### src/rtl/mastermind_score_engine_if.sv
// Bus between the game core and the Mastermind scoring engine.
// master: game core / display side. slave: the scoring engine.
interface mastermind_score_engine_if #(
  parameter int unsigned NUM_SLOTS   = 4,
  parameter int unsigned COLOR_W     = 3,
  parameter int unsigned MAX_GUESSES = 6
);
  localparam int unsigned CODE_W  = NUM_SLOTS * COLOR_W;
  localparam int unsigned PEG_W   = $clog2(NUM_SLOTS + 1);
  localparam int unsigned COUNT_W = $clog2(MAX_GUESSES + 1);
  localparam int unsigned IDX_W   = $clog2(MAX_GUESSES);

  logic               start;
  logic [CODE_W-1:0]  guess;
  logic [CODE_W-1:0]  target;
  logic               clear;
  logic               busy;
  logic               done;
  logic [PEG_W-1:0]   black;
  logic [PEG_W-1:0]   white;
  logic               win;
  logic [COUNT_W-1:0] hist_count;
  logic               hist_full;
  logic [IDX_W-1:0]   hist_rd_idx;
  logic [CODE_W-1:0]  hist_rd_guess;
  logic [PEG_W-1:0]   hist_rd_black;
  logic [PEG_W-1:0]   hist_rd_white;

  modport master (
    output start, guess, target, clear, hist_rd_idx,
    input  busy, done, black, white, win, hist_count, hist_full,
    input  hist_rd_guess, hist_rd_black, hist_rd_white
  );

  modport slave (
    input  start, guess, target, clear, hist_rd_idx,
    output busy, done, black, white, win, hist_count, hist_full,
    output hist_rd_guess, hist_rd_black, hist_rd_white
  );
endinterface

### src/rtl/mastermind_score_engine.sv
// Mastermind scoring sequencer: latches guess/target on start, counts exact
// matches one slot per cycle, then per-color minimum overlaps one color per
// cycle, reports black/white/win with a one-cycle done pulse and logs the
// result in a small history buffer with a combinational read port.
// Optional build macro MM_EARLY_EXIT_EN: skip the color pass on a full match.
module mastermind_score_engine #(
  parameter int unsigned NUM_SLOTS   = 4,
  parameter int unsigned COLOR_W     = 3,
  parameter int unsigned MAX_GUESSES = 6
) (
  input logic                      Clk,
  input logic                      Reset,
  mastermind_score_engine_if.slave bus
);
  localparam int unsigned CODE_W  = NUM_SLOTS * COLOR_W;
  localparam int unsigned PEG_W   = $clog2(NUM_SLOTS + 1);
  localparam int unsigned COUNT_W = $clog2(MAX_GUESSES + 1);
  localparam int unsigned IDX_W   = $clog2(MAX_GUESSES);
  localparam int unsigned SLOT_W  = (NUM_SLOTS > 1) ? $clog2(NUM_SLOTS) : 1;

  localparam logic [1:0] StIdle  = 2'd0;
  localparam logic [1:0] StExact = 2'd1;
  localparam logic [1:0] StColor = 2'd2;
  localparam logic [1:0] StDone  = 2'd3;

  logic [1:0]         state_q;
  logic [CODE_W-1:0]  guess_q, target_q;
  logic [SLOT_W-1:0]  slot_q;
  logic [COLOR_W-1:0] color_q;
  logic [PEG_W-1:0]   black_acc_q, total_acc_q;
  logic [PEG_W-1:0]   black_q, white_q;
  logic               win_q;

  logic [COUNT_W-1:0] hist_count_q;
  logic [CODE_W-1:0]  hist_guess_q [MAX_GUESSES];
  logic [PEG_W-1:0]   hist_black_q [MAX_GUESSES];
  logic [PEG_W-1:0]   hist_white_q [MAX_GUESSES];

  logic               exact_hit;
  logic [PEG_W-1:0]   cnt_g, cnt_t, min_gt;
  logic [PEG_W-1:0]   black_next, total_next;
  logic               hist_full;

  // Per-cycle datapath: exact match at the current slot, color overlap count
  always_comb begin
    exact_hit = 1'b0;
    cnt_g     = '0;
    cnt_t     = '0;
    for (int i = 0; i < NUM_SLOTS; i++) begin
      if (slot_q == SLOT_W'(i)) begin
        exact_hit = (guess_q[i*COLOR_W +: COLOR_W] == target_q[i*COLOR_W +: COLOR_W]) &&
                    (guess_q[i*COLOR_W +: COLOR_W] != '0);
      end
      if (guess_q[i*COLOR_W +: COLOR_W] == color_q) cnt_g = cnt_g + PEG_W'(1);
      if (target_q[i*COLOR_W +: COLOR_W] == color_q) cnt_t = cnt_t + PEG_W'(1);
    end
    min_gt     = (cnt_g < cnt_t) ? cnt_g : cnt_t;
    black_next = black_acc_q + PEG_W'(exact_hit);
    total_next = total_acc_q + min_gt;
  end

  // Scoring FSM and result registers
  always_ff @(posedge Clk) begin
    if (Reset) begin
      state_q     <= StIdle;
      guess_q     <= '0;
      target_q    <= '0;
      slot_q      <= '0;
      color_q     <= '0;
      black_acc_q <= '0;
      total_acc_q <= '0;
      black_q     <= '0;
      white_q     <= '0;
      win_q       <= 1'b0;
    end else begin
      case (state_q)
        StIdle: begin
          if (bus.start && !bus.clear) begin
            guess_q     <= bus.guess;
            target_q    <= bus.target;
            slot_q      <= '0;
            color_q     <= COLOR_W'(1);
            black_acc_q <= '0;
            total_acc_q <= '0;
            state_q     <= StExact;
          end
        end
        StExact: begin
          black_acc_q <= black_next;
          if (slot_q == SLOT_W'(NUM_SLOTS - 1)) begin
`ifdef MM_EARLY_EXIT_EN
            if (black_next == PEG_W'(NUM_SLOTS)) begin
              black_q <= black_next;
              white_q <= '0;
              win_q   <= 1'b1;
              state_q <= StDone;
            end else begin
              state_q <= StColor;
            end
`else
            state_q <= StColor;
`endif
          end else begin
            slot_q <= slot_q + SLOT_W'(1);
          end
        end
        StColor: begin
          total_acc_q <= total_next;
          if (color_q == {COLOR_W{1'b1}}) begin
            // Total overlap includes exact hits; whites are the remainder
            black_q <= black_acc_q;
            white_q <= total_next - black_acc_q;
            win_q   <= (black_acc_q == PEG_W'(NUM_SLOTS));
            state_q <= StDone;
          end else begin
            color_q <= color_q + COLOR_W'(1);
          end
        end
        default: state_q <= StIdle;
      endcase
    end
  end

  assign hist_full = (hist_count_q == COUNT_W'(MAX_GUESSES));

  // History log: clear wins over a write landing on the same edge
  always_ff @(posedge Clk) begin
    if (Reset) begin
      hist_count_q <= '0;
      for (int i = 0; i < MAX_GUESSES; i++) begin
        hist_guess_q[i] <= '0;
        hist_black_q[i] <= '0;
        hist_white_q[i] <= '0;
      end
    end else if (bus.clear) begin
      hist_count_q <= '0;
    end else if (state_q == StDone && !hist_full) begin
      for (int i = 0; i < MAX_GUESSES; i++) begin
        if (hist_count_q == COUNT_W'(i)) begin
          hist_guess_q[i] <= guess_q;
          hist_black_q[i] <= black_q;
          hist_white_q[i] <= white_q;
        end
      end
      hist_count_q <= hist_count_q + COUNT_W'(1);
    end
  end

  // Combinational history read port; out-of-range addresses read as zero
  always_comb begin
    bus.hist_rd_guess = '0;
    bus.hist_rd_black = '0;
    bus.hist_rd_white = '0;
    for (int i = 0; i < MAX_GUESSES; i++) begin
      if (bus.hist_rd_idx == IDX_W'(i)) begin
        bus.hist_rd_guess = hist_guess_q[i];
        bus.hist_rd_black = hist_black_q[i];
        bus.hist_rd_white = hist_white_q[i];
      end
    end
  end

  assign bus.busy       = (state_q != StIdle);
  assign bus.done       = (state_q == StDone);
  assign bus.black      = black_q;
  assign bus.white      = white_q;
  assign bus.win        = win_q;
  assign bus.hist_count = hist_count_q;
  assign bus.hist_full  = hist_full;
endmodule
### src/flat_wrapper.sv
// flat-port wrapper written by rule: the top's interface ports become plain ports
module mastermind_score_engine_flat 
#(
  parameter int unsigned NUM_SLOTS   = 4,
  parameter int unsigned COLOR_W     = 3,
  parameter int unsigned MAX_GUESSES = 6
)
  (Clk, Reset, bus_start, bus_guess, bus_target, bus_clear, bus_hist_rd_idx, bus_busy, bus_done, bus_black, bus_white, bus_win, bus_hist_count, bus_hist_full, bus_hist_rd_guess, bus_hist_rd_black, bus_hist_rd_white);
  mastermind_score_engine_if #(.NUM_SLOTS(NUM_SLOTS), .COLOR_W(COLOR_W), .MAX_GUESSES(MAX_GUESSES)) bus_i ();
  input logic Clk;
  input logic Reset;
  input wire logic [$bits(bus_i.start)-1:0] bus_start;
  input wire logic [$bits(bus_i.guess)-1:0] bus_guess;
  input wire logic [$bits(bus_i.target)-1:0] bus_target;
  input wire logic [$bits(bus_i.clear)-1:0] bus_clear;
  input wire logic [$bits(bus_i.hist_rd_idx)-1:0] bus_hist_rd_idx;
  output wire logic [$bits(bus_i.busy)-1:0] bus_busy;
  output wire logic [$bits(bus_i.done)-1:0] bus_done;
  output wire logic [$bits(bus_i.black)-1:0] bus_black;
  output wire logic [$bits(bus_i.white)-1:0] bus_white;
  output wire logic [$bits(bus_i.win)-1:0] bus_win;
  output wire logic [$bits(bus_i.hist_count)-1:0] bus_hist_count;
  output wire logic [$bits(bus_i.hist_full)-1:0] bus_hist_full;
  output wire logic [$bits(bus_i.hist_rd_guess)-1:0] bus_hist_rd_guess;
  output wire logic [$bits(bus_i.hist_rd_black)-1:0] bus_hist_rd_black;
  output wire logic [$bits(bus_i.hist_rd_white)-1:0] bus_hist_rd_white;
  assign bus_i.start = bus_start;
  assign bus_i.guess = bus_guess;
  assign bus_i.target = bus_target;
  assign bus_i.clear = bus_clear;
  assign bus_i.hist_rd_idx = bus_hist_rd_idx;
  assign bus_busy = bus_i.busy;
  assign bus_done = bus_i.done;
  assign bus_black = bus_i.black;
  assign bus_white = bus_i.white;
  assign bus_win = bus_i.win;
  assign bus_hist_count = bus_i.hist_count;
  assign bus_hist_full = bus_i.hist_full;
  assign bus_hist_rd_guess = bus_i.hist_rd_guess;
  assign bus_hist_rd_black = bus_i.hist_rd_black;
  assign bus_hist_rd_white = bus_i.hist_rd_white;
  mastermind_score_engine #(.NUM_SLOTS(NUM_SLOTS), .COLOR_W(COLOR_W), .MAX_GUESSES(MAX_GUESSES)) u_core (.Clk(Clk), .Reset(Reset), .bus(bus_i));
endmodule
### config.mk
export PLATFORM = ihp-sg13g2
export DESIGN_NAME = mastermind_score_engine_flat
export DESIGN_NICKNAME = d
export VERILOG_FILES = /design/src/rtl/mastermind_score_engine_if.sv /design/src/rtl/mastermind_score_engine.sv /design/src/flat_wrapper.sv
export SDC_FILE = /design/constraint.sdc
export NUM_CORES = 1
export LEC_CHECK = 0
export BUFFER_PORTS_ARGS = -buffer_cell sg13g2_buf_4
export CAP_MARGIN = 20
export CORE_MARGIN = 20
export CORE_UTILIZATION = 42
export CTS_CLUSTER_DIAMETER = 200
export DETAILED_ROUTE_END_ITERATION = 8
export GPL_TIMING_DRIVEN = 0
export PLACE_DENSITY = 0.69
export SLEW_MARGIN = 25
export SYNTH_ARGS = -nofsm -noshare
export SYNTH_HDL_FRONTEND = slang
export SYNTH_SLANG_ARGS = --single-unit
### constraint.sdc
create_clock -name Clk -period 2.77 [get_ports Clk]
set_clock_uncertainty 0.15 [all_clocks]
set_input_delay 0.277 -clock Clk [delete_from_list [all_inputs] [get_ports Clk]]
set_output_delay 0.277 -clock Clk [all_outputs]
set_load 0.05 [all_outputs]
==> results of run 1 <==
repair_timing:
item                                    CTS  global route
endpoints found under the hold margin    25             0
endpoints found under the setup margin    0             1
resized for setup                         0             7
hold buffers                             25             0
setup buffers                             0             9
worst paths after layout:
kind,start,end,slack [ns],cells after the start
worst max-delay path,u_core.color_q[2]$_SDFFE_PP0P_,u_core.bus.white[2]$_SDFFE_PP0P_,0.21,15
worst min-delay path,bus_start,u_core.slot_q[1]$_SDFFE_PP0P_,0.06,4
worst max register to register,u_core.color_q[2]$_SDFFE_PP0P_,u_core.bus.white[2]$_SDFFE_PP0P_,0.21,15
worst min register to register,u_core.hist_guess_q[1][8]$_SDFFCE_PN0P_,u_core.hist_guess_q[1][8]$_SDFFCE_PN0P_,0.15,2
final cells by class:
class	count	area [um^2]	area share
tie	155	1120	0.0565
sequential	155	7590	0.382
clock buffer	49	1500	0.0756
multi-input combinational	665	6810	0.342
clock inverter	5	27.2	0.00137
timing repair buffer	161	1840	0.0927
inverter	13	74.4	0.00374
buffer	91	920	0.0462
per-layer routing:
layer,vias to the layer above,GRT usage,routed length (um)
Metal4,2,0.00340,1890
Metal1,3865,-,-
Metal2,3462,0.227,18800
Metal5,-,0,47
Metal3,265,0.151,16900
sequential cells by signal (all words and copies together) (netlist names), 2 cells and up:
register and cells:
u_core.total_acc_q 3, u_core.target_q 12, u_core.hist_black_q 18, u_core.color_q 3, u_core.slot_q 2, u_core.state_q 2
u_core.bus.black 3, u_core.guess_q 12, u_core.bus.hist_count 3, u_core.black_acc_q 3, u_core.hist_guess_q 72, u_core.bus.white 3
u_core.hist_white_q 18
layout by cell type, fill, tap and decap left out, types with 45 or more instances in the layout:
master / netlist / layout
a21oi_1: 45 / 45
a22oi_1: 60 / 60
buf_1: 66 / 135
buf_4: 2 / 62
dfrbpq_1: 155 / 155
mux2_1: 53 / 53
nand2_1: 127 / 127
nand2b_1: 60 / 60
nor2b_1: 59 / 59
o21ai_1: 68 / 68
tiehi: 1 / 155
cells by family after synthesis:
family                    share of synthesized area
AOI/OAI and AO/OA                             0.122
xor gates and xnor gates                     0.0443
buffers and inverters                        0.0646
DFF                                           0.493
muxes                                        0.0624
other                                      0.000471
and+or+nand+nor                               0.213
where the power goes:
part | internal (uW) | switching [uW]
Sequential | 3060 | 7.50
Clock | 1720 | 780
Combinational | 195 | 255
Total | 4970 | 1040
through the flow:
| stage | hold slack, ns | std cells | utilization |
|---|---|---|---|
| after global routing | 0.0576 | 1294 | 0.562 |
| after CTS | 0.0427 | 1285 | 0.560 |
| after global placement | 0.137 | 1139 | 0.491 |
| after detailed placement | 0.141 | 1206 | 0.505 |
| final | 0.0551 | 1294 | 0.562 |
| after floorplan | 0.124 | 1079 | - |
worst max-delay path, cell delays in order, from the launching register on:
cell and delay (ns):
dfrbpq_1 0.19, buf_8 0.09, buf_8 0.07, buf_1 0.21
xor2_1 0.14, nor3_2 0.22, buf_1 0.13, xnor2_1 0.08
a221oi_1 0.16, a22oi_1 0.17, or2_2 0.19, a221oi_1 0.15
buf_2 0.13, nand3_1 0.09, a221oi_1 0.20, nor4_2 0.08
==> summary.md, run 1 <==
| Metric | Value |
|---|---|
| Clk Latency, worst-skew pair | `0.38 ns` |
| Final hold violations | `0` |
| CP arrival | `around 2.7 ns` |
| Setup_tns | `0 ns` |
| Synthesis-stage register bit count | `roughly 160` |
| Synthesized area | `between 15000 and 20000 um^2` |
| Row count | `49` |
| Status | `finished, violations left` |
| Drt via density | `5.87` |
| DP Wirelength | `about 28000 um` |
| Diodes inserted | `0` |
| Mapped Avg Cell Area | `between 15 and 20 um^2` |
| Gr ovfl total | `0` |
| Gp weighted congestion | `between 0.5 and 0.6` |
| DRC viols | `0` |
| Top-count cell post-synth | `dfrbpq_1` |
| Number of I/O port buffers | `60` |
| Layout fillers | `approximately 2.0k` |
| WL/cell | `approximately 29 um` |
| Layout Area Growth over Synthesis | `29.2%` |
| Synth area leaders | `dfrbpq_1 (49%), mux2_1 (6.2%), nand2_1 (6.0%)` |
| Power per Cell Area | `~300 nW/um^2` |
| Post-Synthesis Cells | `between 900 and 1k` |
| Top cells by count, synth | `dfrbpq_1 (155), nand2_1 (127), o21ai_1 (68), buf_1 (66)` |
| Initial core utilization | `0.435` |
| Register area share after synthesis | `0.493` |
| GRT Total Usage | `0.0934` |
| Setup violations, final | `0` |
| Slack of the critical path | `roughly 0.21 ns` |
| Worst Tran Pin Value | `around 0.4 ns` |
| Slew Viols, Final | `0` |
| CP Capture Type | `register` |
| I/O pin count | `62` |
| Synth top area share | `0.493` |
| Die Y | `approximately 230 um` |
| Total CTS buffers | `49` |
| Critical path required time | `roughly 2.9 ns` |
| Yosys synthesis warning count | `1` |
| Well Taps | `0` |
| Full die area | `between 50000 and 60000 um^2` |
| Leak pwr | `between 1 and 1.5 uW` |
| Final antenna-violating net count | `0` |
| Area of placed instances | `about 18000 um^2` |
| Crit path launch type | `register` |
| Worst slack at placement | `between 0.2 and 0.25 ns` |
| Slew Limit Headroom | `0.840` |
| Initial antenna violation count | `0` |
| Synth Flop Type | `dfrbpq_1` |
| Final Cell Area | `19900 um^2` |
| Crit path kind | `register to register` |
| Leading area contributor after synthesis | `dfrbpq_1` |
| Period utilization | `0.924` |
| DIE WIDTH | `between 200 and 250 um` |
| Max-fanout violation count | `1` |
| Unique masters post-synth | `37` |
| Drt pass-1 iters | `5` |
| Vias in the first global route | `7656` |
| Crit path max fanout | `8` |
| Worst min-delay path category | `input port to register` |
| Drt first-iter violations | `around 470` |
| Total Wirelength | `37700 um` |
| CTS max path bufs | `3` |
| Failing checks | `fanout limit` |
| Sink Count | `around 160` |
| Layout cell share with drive strength beyond 1 | `0.122` |
| Worst VDD drop | `roughly 7.0 mV` |
| RSZ-0062 raised after global routing | `false` |
| Final nets | `between 1k and 1.5k` |
| Std-Cell Core Area | `between 30000 and 40000 um^2` |
| Vias after detailed routing | `approximately 7.6k` |
| Root Driver | `buf_8` |
| Power, Total | `around 6000 uW` |
| CTS tree | `built` |
| First-pass GRT wire length | `around 56000 um` |
| FMAX | `~390 MHz` |
| # H-tree levels | `5` |
| Max Cap Viol | `0` |
| Clock-pin slew on the worst setup and hold paths | `0.03 ns` |
| Fin crit period | `~2.6 ns` |
| Largest net degree at the start of global routing | `17` |
Power figures use the tool's default switching activity.
==> run 2, diff against run 1 <==
--- a/config.mk
+++ b/config.mk
@@ -5,14 +5,14 @@
 export SDC_FILE = /design/constraint.sdc
 export NUM_CORES = 1
 export LEC_CHECK = 0
-export BUFFER_PORTS_ARGS = -buffer_cell sg13g2_buf_4
 export CAP_MARGIN = 20
 export CORE_MARGIN = 20
 export CORE_UTILIZATION = 42
 export CTS_CLUSTER_DIAMETER = 200
 export DETAILED_ROUTE_END_ITERATION = 8
+export DONT_BUFFER_PORTS = 1
 export GPL_TIMING_DRIVEN = 0
-export PLACE_DENSITY = 0.69
+export PLACE_DENSITY = 0.67
 export SLEW_MARGIN = 25
 export SYNTH_ARGS = -nofsm -noshare
 export SYNTH_HDL_FRONTEND = slang
==> summary.md, run 2 (synthesized netlist as in run 1, its figures left out) <==
| Metric | Value |
|---|---|
| Status | `finished, violations left` |
| Failing checks | `fanout limit` |
| Slew Limit Headroom | `0.693 (-0.147)` |
| Biggest regs | `u_core.hist_guess_q (72), u_core.hist_black_q (18), u_core.hist_white_q (18)` |
| Drt first-iter violations | `392 (-16%)` |
| FMAX | `382 MHz (-2.3%)` |
| FF-to-FF setup slack | `0.15 ns (-0.06 ns)` |
| Initial core utilization | `0.435 (unchanged)` |
| R2R Path End | `u_core.bus.white[2]$_SDFFE_PP0P_` |
| Power, Total | `5970 uW (-0.65%)` |
| Gp weighted congestion | `0.511 (-1.8%)` |
| # H-tree levels | `5 (unchanged)` |
| Setup crit start | `u_core.color_q[0]$_SDFFE_PP0P_` |
| Die Y | `232 um (unchanged)` |
| Layout cell share with drive strength beyond 1 | `0.0789 (-0.0432)` |
| Fin cells | `1229 (-5.0%)` |
| Fin crit period | `2.62 ns (+0.0601 ns)` |
| Max-fanout violation count | `1 (unchanged)` |
| Number of I/O port buffers | `0 (-100%)` |
| Final antenna-violating net count | `0 (unchanged)` |
| R2R Path Start | `u_core.color_q[0]$_SDFFE_PP0P_` |
| Vias in the first global route | `7357 (-3.9%)` |
| Total CTS buffers | `49 (unchanged)` |
| Max Cap Viol | `0 (unchanged)` |
| Root Driver | `buf_8` |
| Worst path most repeated cell | `a221oi_1` |
| Crit path buffers/inverters | `3 (-2)` |
| Layout Area Growth over Synthesis | `23.3%` |
| GRT Total Usage | `0.0909 (-0.00253)` |
| Total Wirelength | `36900 um (-2.0%)` |
| Vias after detailed routing | `7411 (-2.4%)` |
| Worst VDD drop | `7.79 mV (+12%)` |
| CTS tree | `built` |
| Crit path max fanout | `8 (unchanged)` |
| Critical path required time | `2.87 ns (about the same)` |
| Slew Viols, Final | `0 (unchanged)` |
| Worst Tran Pin Value | `0.771 ns (+0.369 ns)` |
| Drt via density | `6.03 (+2.8%)` |
| Power per Cell Area | `314 nW/um^2 (+4.1%)` |
| Well Taps | `0 (unchanged)` |
| WL/cell | `30.0 um (+3.2%)` |
| DRC viols | `0 (unchanged)` |
| Clk Latency, worst-skew pair | `0.37 ns (about the same)` |
| Drt pass-1 iters | `4 (-1)` |
| Crit-path slowest cell | `nor3_2` |
| Setup violations, final | `0 (unchanged)` |
| Finished Core Util | `0.537 (-0.0254)` |
| I/O pin count | `62 (unchanged)` |
| Largest register by flop count | `u_core.hist_guess_q` |
| Critical Path Max Stage Delay | `0.26 ns (+0.04 ns)` |
| CTS max path bufs | `3 (unchanged)` |
| Diodes inserted | `0 (unchanged)` |
| Full die area | `53600 um^2 (unchanged)` |
| Worst r2r path cells | `13 (-2)` |
| CP Capture Type | `register` |
| Initial antenna violation count | `0 (unchanged)` |
| Worst-path cell chain | `buf_8 > buf_1 > xor2_1 > nor3_2 > a221oi_1 > nor4_2 > nand3_1 > and2_1 > a221oi_1 > buf_2 > nand3_1 > a221oi_1 > nor4_2` |
| Clock-pin slew on the worst setup and hold paths | `0.03 ns (about the same)` |
| Worst min-delay path category | `input port to register` |
| Crit path depth | `13 (-2)` |
| DP Wirelength | `28100 um (-0.34%)` |
| Std-Cell Core Area | `35400 um^2 (unchanged)` |
| Final hold violations | `0 (unchanged)` |
| Final nets | `1257 (-4.9%)` |
| CP arrival | `2.72 ns (+0.06 ns)` |
| Max FFs per register | `72 (unchanged)` |
| Sink Count | `155 (unchanged)` |
| CP delay by family, top | `simple AND/OR/NAND/NOR gates` |
| Row count | `49 (unchanged)` |
| Largest net degree at the start of global routing | `17 (unchanged)` |
| Period utilization | `0.946 (+0.0217)` |
| Leak pwr | `1.14 uW (+4.4%)` |
| RSZ-0062 raised after global routing | `false` |
| Crit path launch type | `register` |
| Crit path kind | `register to register` |
| Most frequent cells in the layout | `dfrbpq_1 (155), tiehi (155), buf_1 (131), nand2_1 (127), o21ai_1 (68)` |
| Placed cells | `1146 (-5.0%)` |
| Crit path to | `u_core.bus.white[2]$_SDFFE_PP0P_` |
| DIE WIDTH | `232 um (unchanged)` |
| First-pass GRT wire length | `54900 um (-2.6%)` |
| Gr ovfl total | `0 (unchanged)` |
==> run 2: cell count changes in the layout (fill, tap and decap cells not counted) <==
cell,change
buf_4,-60
buf_1,-4
buf_2,-2
dlygate4sd3_1,+1
nor2_1,-1
nor2_2,+1
==> run 2: worst min-delay path, delay by kind of cell <==
kind,cells,cell delay (ns)
AO/OA/AOI/OAI,2,0.14
AND/OR/NAND/NOR,1,0.07
==> run 2: cell type report <==
cell class	instances	area, um^2
clock inverter	5	27.2
clock buffer	49	1500
inverter	13	74.4
sequential	155	7590
fill	1969	16400
timing repair buffer	96	942
buffer	91	920
tie	155	1120
multi-input combinational	665	6810
==> run 2: metrics by stage <==
stage	hold slack, ns	setup slack [ns]	cell area (um^2)	TNS, ns
after floorplan	0.124	0.697	16500	0
after global placement	0.137	0.235	16500	0
after detailed placement	0.142	-0.0117	17000	-0.0163
after CTS	0.0149	0.143	19000	0
after global routing	0.0464	0.00727	19000	0
final	0.0299	0.150	19000	0
==> run 2: how the worst min path moves through the flow <==
stage               depth (start not counted)                                       to  slack (ns)                               startpoint
floorplan                                   2  u_core.hist_guess_q[0][0]$_SDFFCE_PN0P_        0.12  u_core.hist_guess_q[0][0]$_SDFFCE_PN0P_
detailed placement                          2  u_core.hist_guess_q[1][8]$_SDFFCE_PN0P_        0.14  u_core.hist_guess_q[1][8]$_SDFFCE_PN0P_
CTS                                         3            u_core.slot_q[1]$_SDFFE_PP0P_        0.01                                bus_clear
finish                                      3            u_core.slot_q[1]$_SDFFE_PP0P_        0.03                                bus_clear
global placement                            2  u_core.hist_white_q[1][0]$_SDFFCE_PN0P_        0.14  u_core.hist_white_q[1][0]$_SDFFCE_PN0P_
global route                                3            u_core.slot_q[1]$_SDFFE_PP0P_        0.05                                bus_clear
==> run 2: routing by layer <==
layer   global-route usage  wire [um]  vias to the layer above
Metal5                   0         34                        -
Metal4            0.000972       1370                        4
Metal3               0.148      16700                      217
Metal2               0.222      18800                     3445
Metal1                   -          -                     3745
==> run 2: timing repair <==
action	in CTS	in global routing
setup buffers	0	3
hold endpoints to repair	28	0
endpoints found under the setup margin	11	1
pin swaps	0	2
gates resized for setup	1	5
hold buffers	26	0
==> run 2: power by group <==
| group | total (uW) | switching [uW] | internal [uW] |
|---|---|---|---|
| clock network | 2490 | 773 | 1720 |
| registers | 3070 | 7.78 | 3060 |
| logic | 419 | 246 | 172 |
==> run 3, diff against run 2 <==
--- a/config.mk
+++ b/config.mk
@@ -8,6 +8,7 @@
 export CAP_MARGIN = 20
 export CORE_MARGIN = 20
 export CORE_UTILIZATION = 42
+export CTS_BUF_LIST = sg13g2_buf_8
 export CTS_CLUSTER_DIAMETER = 200
 export DETAILED_ROUTE_END_ITERATION = 8
 export DONT_BUFFER_PORTS = 1
==> summary.md, run 3 (synthesized netlist as in run 1, its figures left out) <==
| Metric | Value |
|---|---|
| Sink Count | `155 (unchanged)` |
| CP Capture Type | `register` |
| Max FFs per register | `72 (unchanged)` |
| Std-Cell Core Area | `35400 um^2 (unchanged)` |
| Largest net degree at the start of global routing | `17 (unchanged)` |
| Number of I/O port buffers | `0 (unchanged)` |
| Clk Latency, worst-skew pair | `0.31 ns (-0.06 ns)` |
| Total Wirelength | `36800 um (-0.47%)` |
| Power per Cell Area | `294 nW/um^2 (-6.4%)` |
| Layout cell share with drive strength beyond 1 | `0.0806 (+0.00163)` |
| Slew Limit Headroom | `0.692 (about the same)` |
| Largest register by flop count | `u_core.hist_guess_q` |
| I/O pin count | `62 (unchanged)` |
| DP Wirelength | `28100 um (unchanged)` |
| Crit path max fanout | `8 (unchanged)` |
| CTS max path bufs | `3 (unchanged)` |
| Worst min-delay path category | `input port to register` |
| Worst slack at placement | `-0.0117 ns (unchanged)` |
| Layout Area Growth over Synthesis | `21.1%` |
| Drt first-iter violations | `354 (-9.7%)` |
| Vias in the first global route | `7390 (+0.45%)` |
| Crit-path slowest cell | `nor4_2` |
| Setup violations, final | `0 (unchanged)` |
| Row count | `49 (unchanged)` |
| Most frequent cells in the layout | `dfrbpq_1 (155), tiehi (155), buf_1 (131), nand2_1 (127), o21ai_1 (68)` |
| Drt pass-1 iters | `5 (+1)` |
| Worst-path cell chain | `buf_8 > buf_1 > xor2_1 > nor3_2 > a221oi_1 > nor4_2 > nand3_1 > and2_1 > a221oi_1 > buf_2 > nand3_1 > a221oi_1 > nor4_2` |
| CP arrival | `2.62 ns (-0.10 ns)` |
| FMAX | `386 MHz (+1.2%)` |
| CTS tree | `built` |
| Vias after detailed routing | `7426 (+0.20%)` |
| Clock-pin slew on the worst setup and hold paths | `0.03 ns (about the same)` |
| CP delay by family, top | `simple AND/OR/NAND/NOR gates` |
| Critical Path Max Stage Delay | `0.26 ns (about the same)` |
| Critical path required time | `2.80 ns (-0.07 ns)` |
| Slew Viols, Final | `0 (unchanged)` |
| Final hold violations | `0 (unchanged)` |
| Fin crit period | `2.59 ns (-0.0309 ns)` |
| GRT Total Usage | `0.0904 (-0.000517)` |
| Gp weighted congestion | `0.511 (unchanged)` |
| Full die area | `53600 um^2 (unchanged)` |
| DIE WIDTH | `232 um (unchanged)` |
| Slack of the critical path | `0.181 ns (+0.0309 ns)` |
| Crit path buffers/inverters | `3 (unchanged)` |
| Failing checks | `fanout limit` |
| WL/cell | `29.9 um (-0.47%)` |
| DRC viols | `0 (unchanged)` |
| Root Driver | `buf_8` |
| Initial core utilization | `0.435 (unchanged)` |
| Power, Total | `5490 uW (-8.1%)` |
| Well Taps | `0 (unchanged)` |
| Leak pwr | `1.15 uW (+0.76%)` |
| Layout fillers | `2005 (+1.8%)` |
| Worst Tran Pin Value | `0.772 ns (+0.00149 ns)` |
| Final antenna-violating net count | `0 (unchanged)` |
| First-pass GRT wire length | `54700 um (-0.32%)` |
| Initial antenna violation count | `0 (unchanged)` |
| Max Cap Viol | `0 (unchanged)` |
| Drt via density | `6.04 (+0.20%)` |
| Total CTS buffers | `49 (unchanged)` |
| RSZ-0062 raised after global routing | `false` |
| Biggest regs | `u_core.hist_guess_q (72), u_core.hist_black_q (18), u_core.hist_white_q (18)` |
| Status | `finished, violations left` |
| # H-tree levels | `5 (unchanged)` |
| Gr ovfl total | `0 (unchanged)` |
| Crit path launch type | `register` |
| Die Y | `232 um (unchanged)` |
| Final nets | `1257 (unchanged)` |
| Worst VDD drop | `8.44 mV (+8.3%)` |
| Diodes inserted | `0 (unchanged)` |
| Period utilization | `0.935 (-0.0112)` |
| Worst path most repeated cell | `a221oi_1` |
| Crit path kind | `register to register` |
| Max-fanout violation count | `1 (unchanged)` |
## run 3: final cells by class
| type | instances | area (um^2) | share of cell area |
|---|---|---|---|
| Buffer | 91 | 920 | 0.0493 |
| Multi-Input combinational cell | 665 | 6820 | 0.366 |
| Inverter | 13 | 74.4 | 0.00399 |
| Sequential cell | 155 | 7590 | 0.407 |
| Timing Repair Buffer | 96 | 934 | 0.0501 |
| Tie cell | 155 | 1120 | 0.0603 |
| Clock buffer | 49 | 1160 | 0.0620 |
| Clock inverter | 5 | 27.2 | 0.00146 |
## run 3: final timing paths
check                                                             start                                 endpoint  slack, ns  cells after the start
worst min register to register  u_core.hist_black_q[5][0]$_SDFFCE_PN0P_  u_core.hist_black_q[5][0]$_SDFFCE_PN0P_       0.15                      2
worst max-delay path                     u_core.color_q[0]$_SDFFE_PP0P_         u_core.bus.white[2]$_SDFFE_PP0P_       0.18                     13
worst max register to register           u_core.color_q[0]$_SDFFE_PP0P_         u_core.bus.white[2]$_SDFFE_PP0P_       0.18                     13
worst min-delay path                                          bus_start            u_core.slot_q[1]$_SDFFE_PP0P_       0.07                      3
## run 3: report_power, final
part	internal (uW)	total (uW)	switching [uW]
clock network	1300	2000	703
registers	3060	3070	7.78
logic	173	422	249
## run 3: tightest hold or removal path: stages
cell      delay, ns
nand2b_1       0.04
o21ai_1        0.06
a21oi_1        0.08
## run 3: what timing repair did
action                     in CTS  in global routing
gates resized for setup         1                  7
setup buffers                   0                  4
setup endpoints to repair      19                  1
pin swaps                       0                  4
cloned                          0                  0
hold buffers                   25                  0
hold endpoints to repair       27                  0
## run 3: per-layer routing
| layer | share of wire | track usage | wire (um) | vias to the layer above |
|---|---|---|---|---|
| Metal1 | - | - | - | 3739 |
| Metal2 | 0.51 | 0.219 | 18800 | 3490 |
| Metal3 | 0.46 | 0.148 | 16700 | 197 |
| Metal4 | 0.033 | 0.00186 | 1220 | 0 |
| Metal5 | 0 | 0 | 0 | - |
## run 3: per-stage QoR
| stage | utilization | cell area, um^2 | setup TNS (ns) | std cells | hold slack [ns] |
|---|---|---|---|---|---|
| after detailed placement | 0.481 | 17000 | -0.0163 | 1146 | 0.142 |
| after CTS | 0.526 | 18600 | 0 | 1225 | 0.0566 |
| after global routing | 0.527 | 18600 | 0 | 1229 | 0.0980 |
| after global placement | 0.467 | 16500 | 0 | 1079 | 0.137 |
| final | 0.527 | 18600 | 0 | 1229 | 0.0719 |
| after floorplan | - | 16500 | 0 | 1079 | 0.124 |
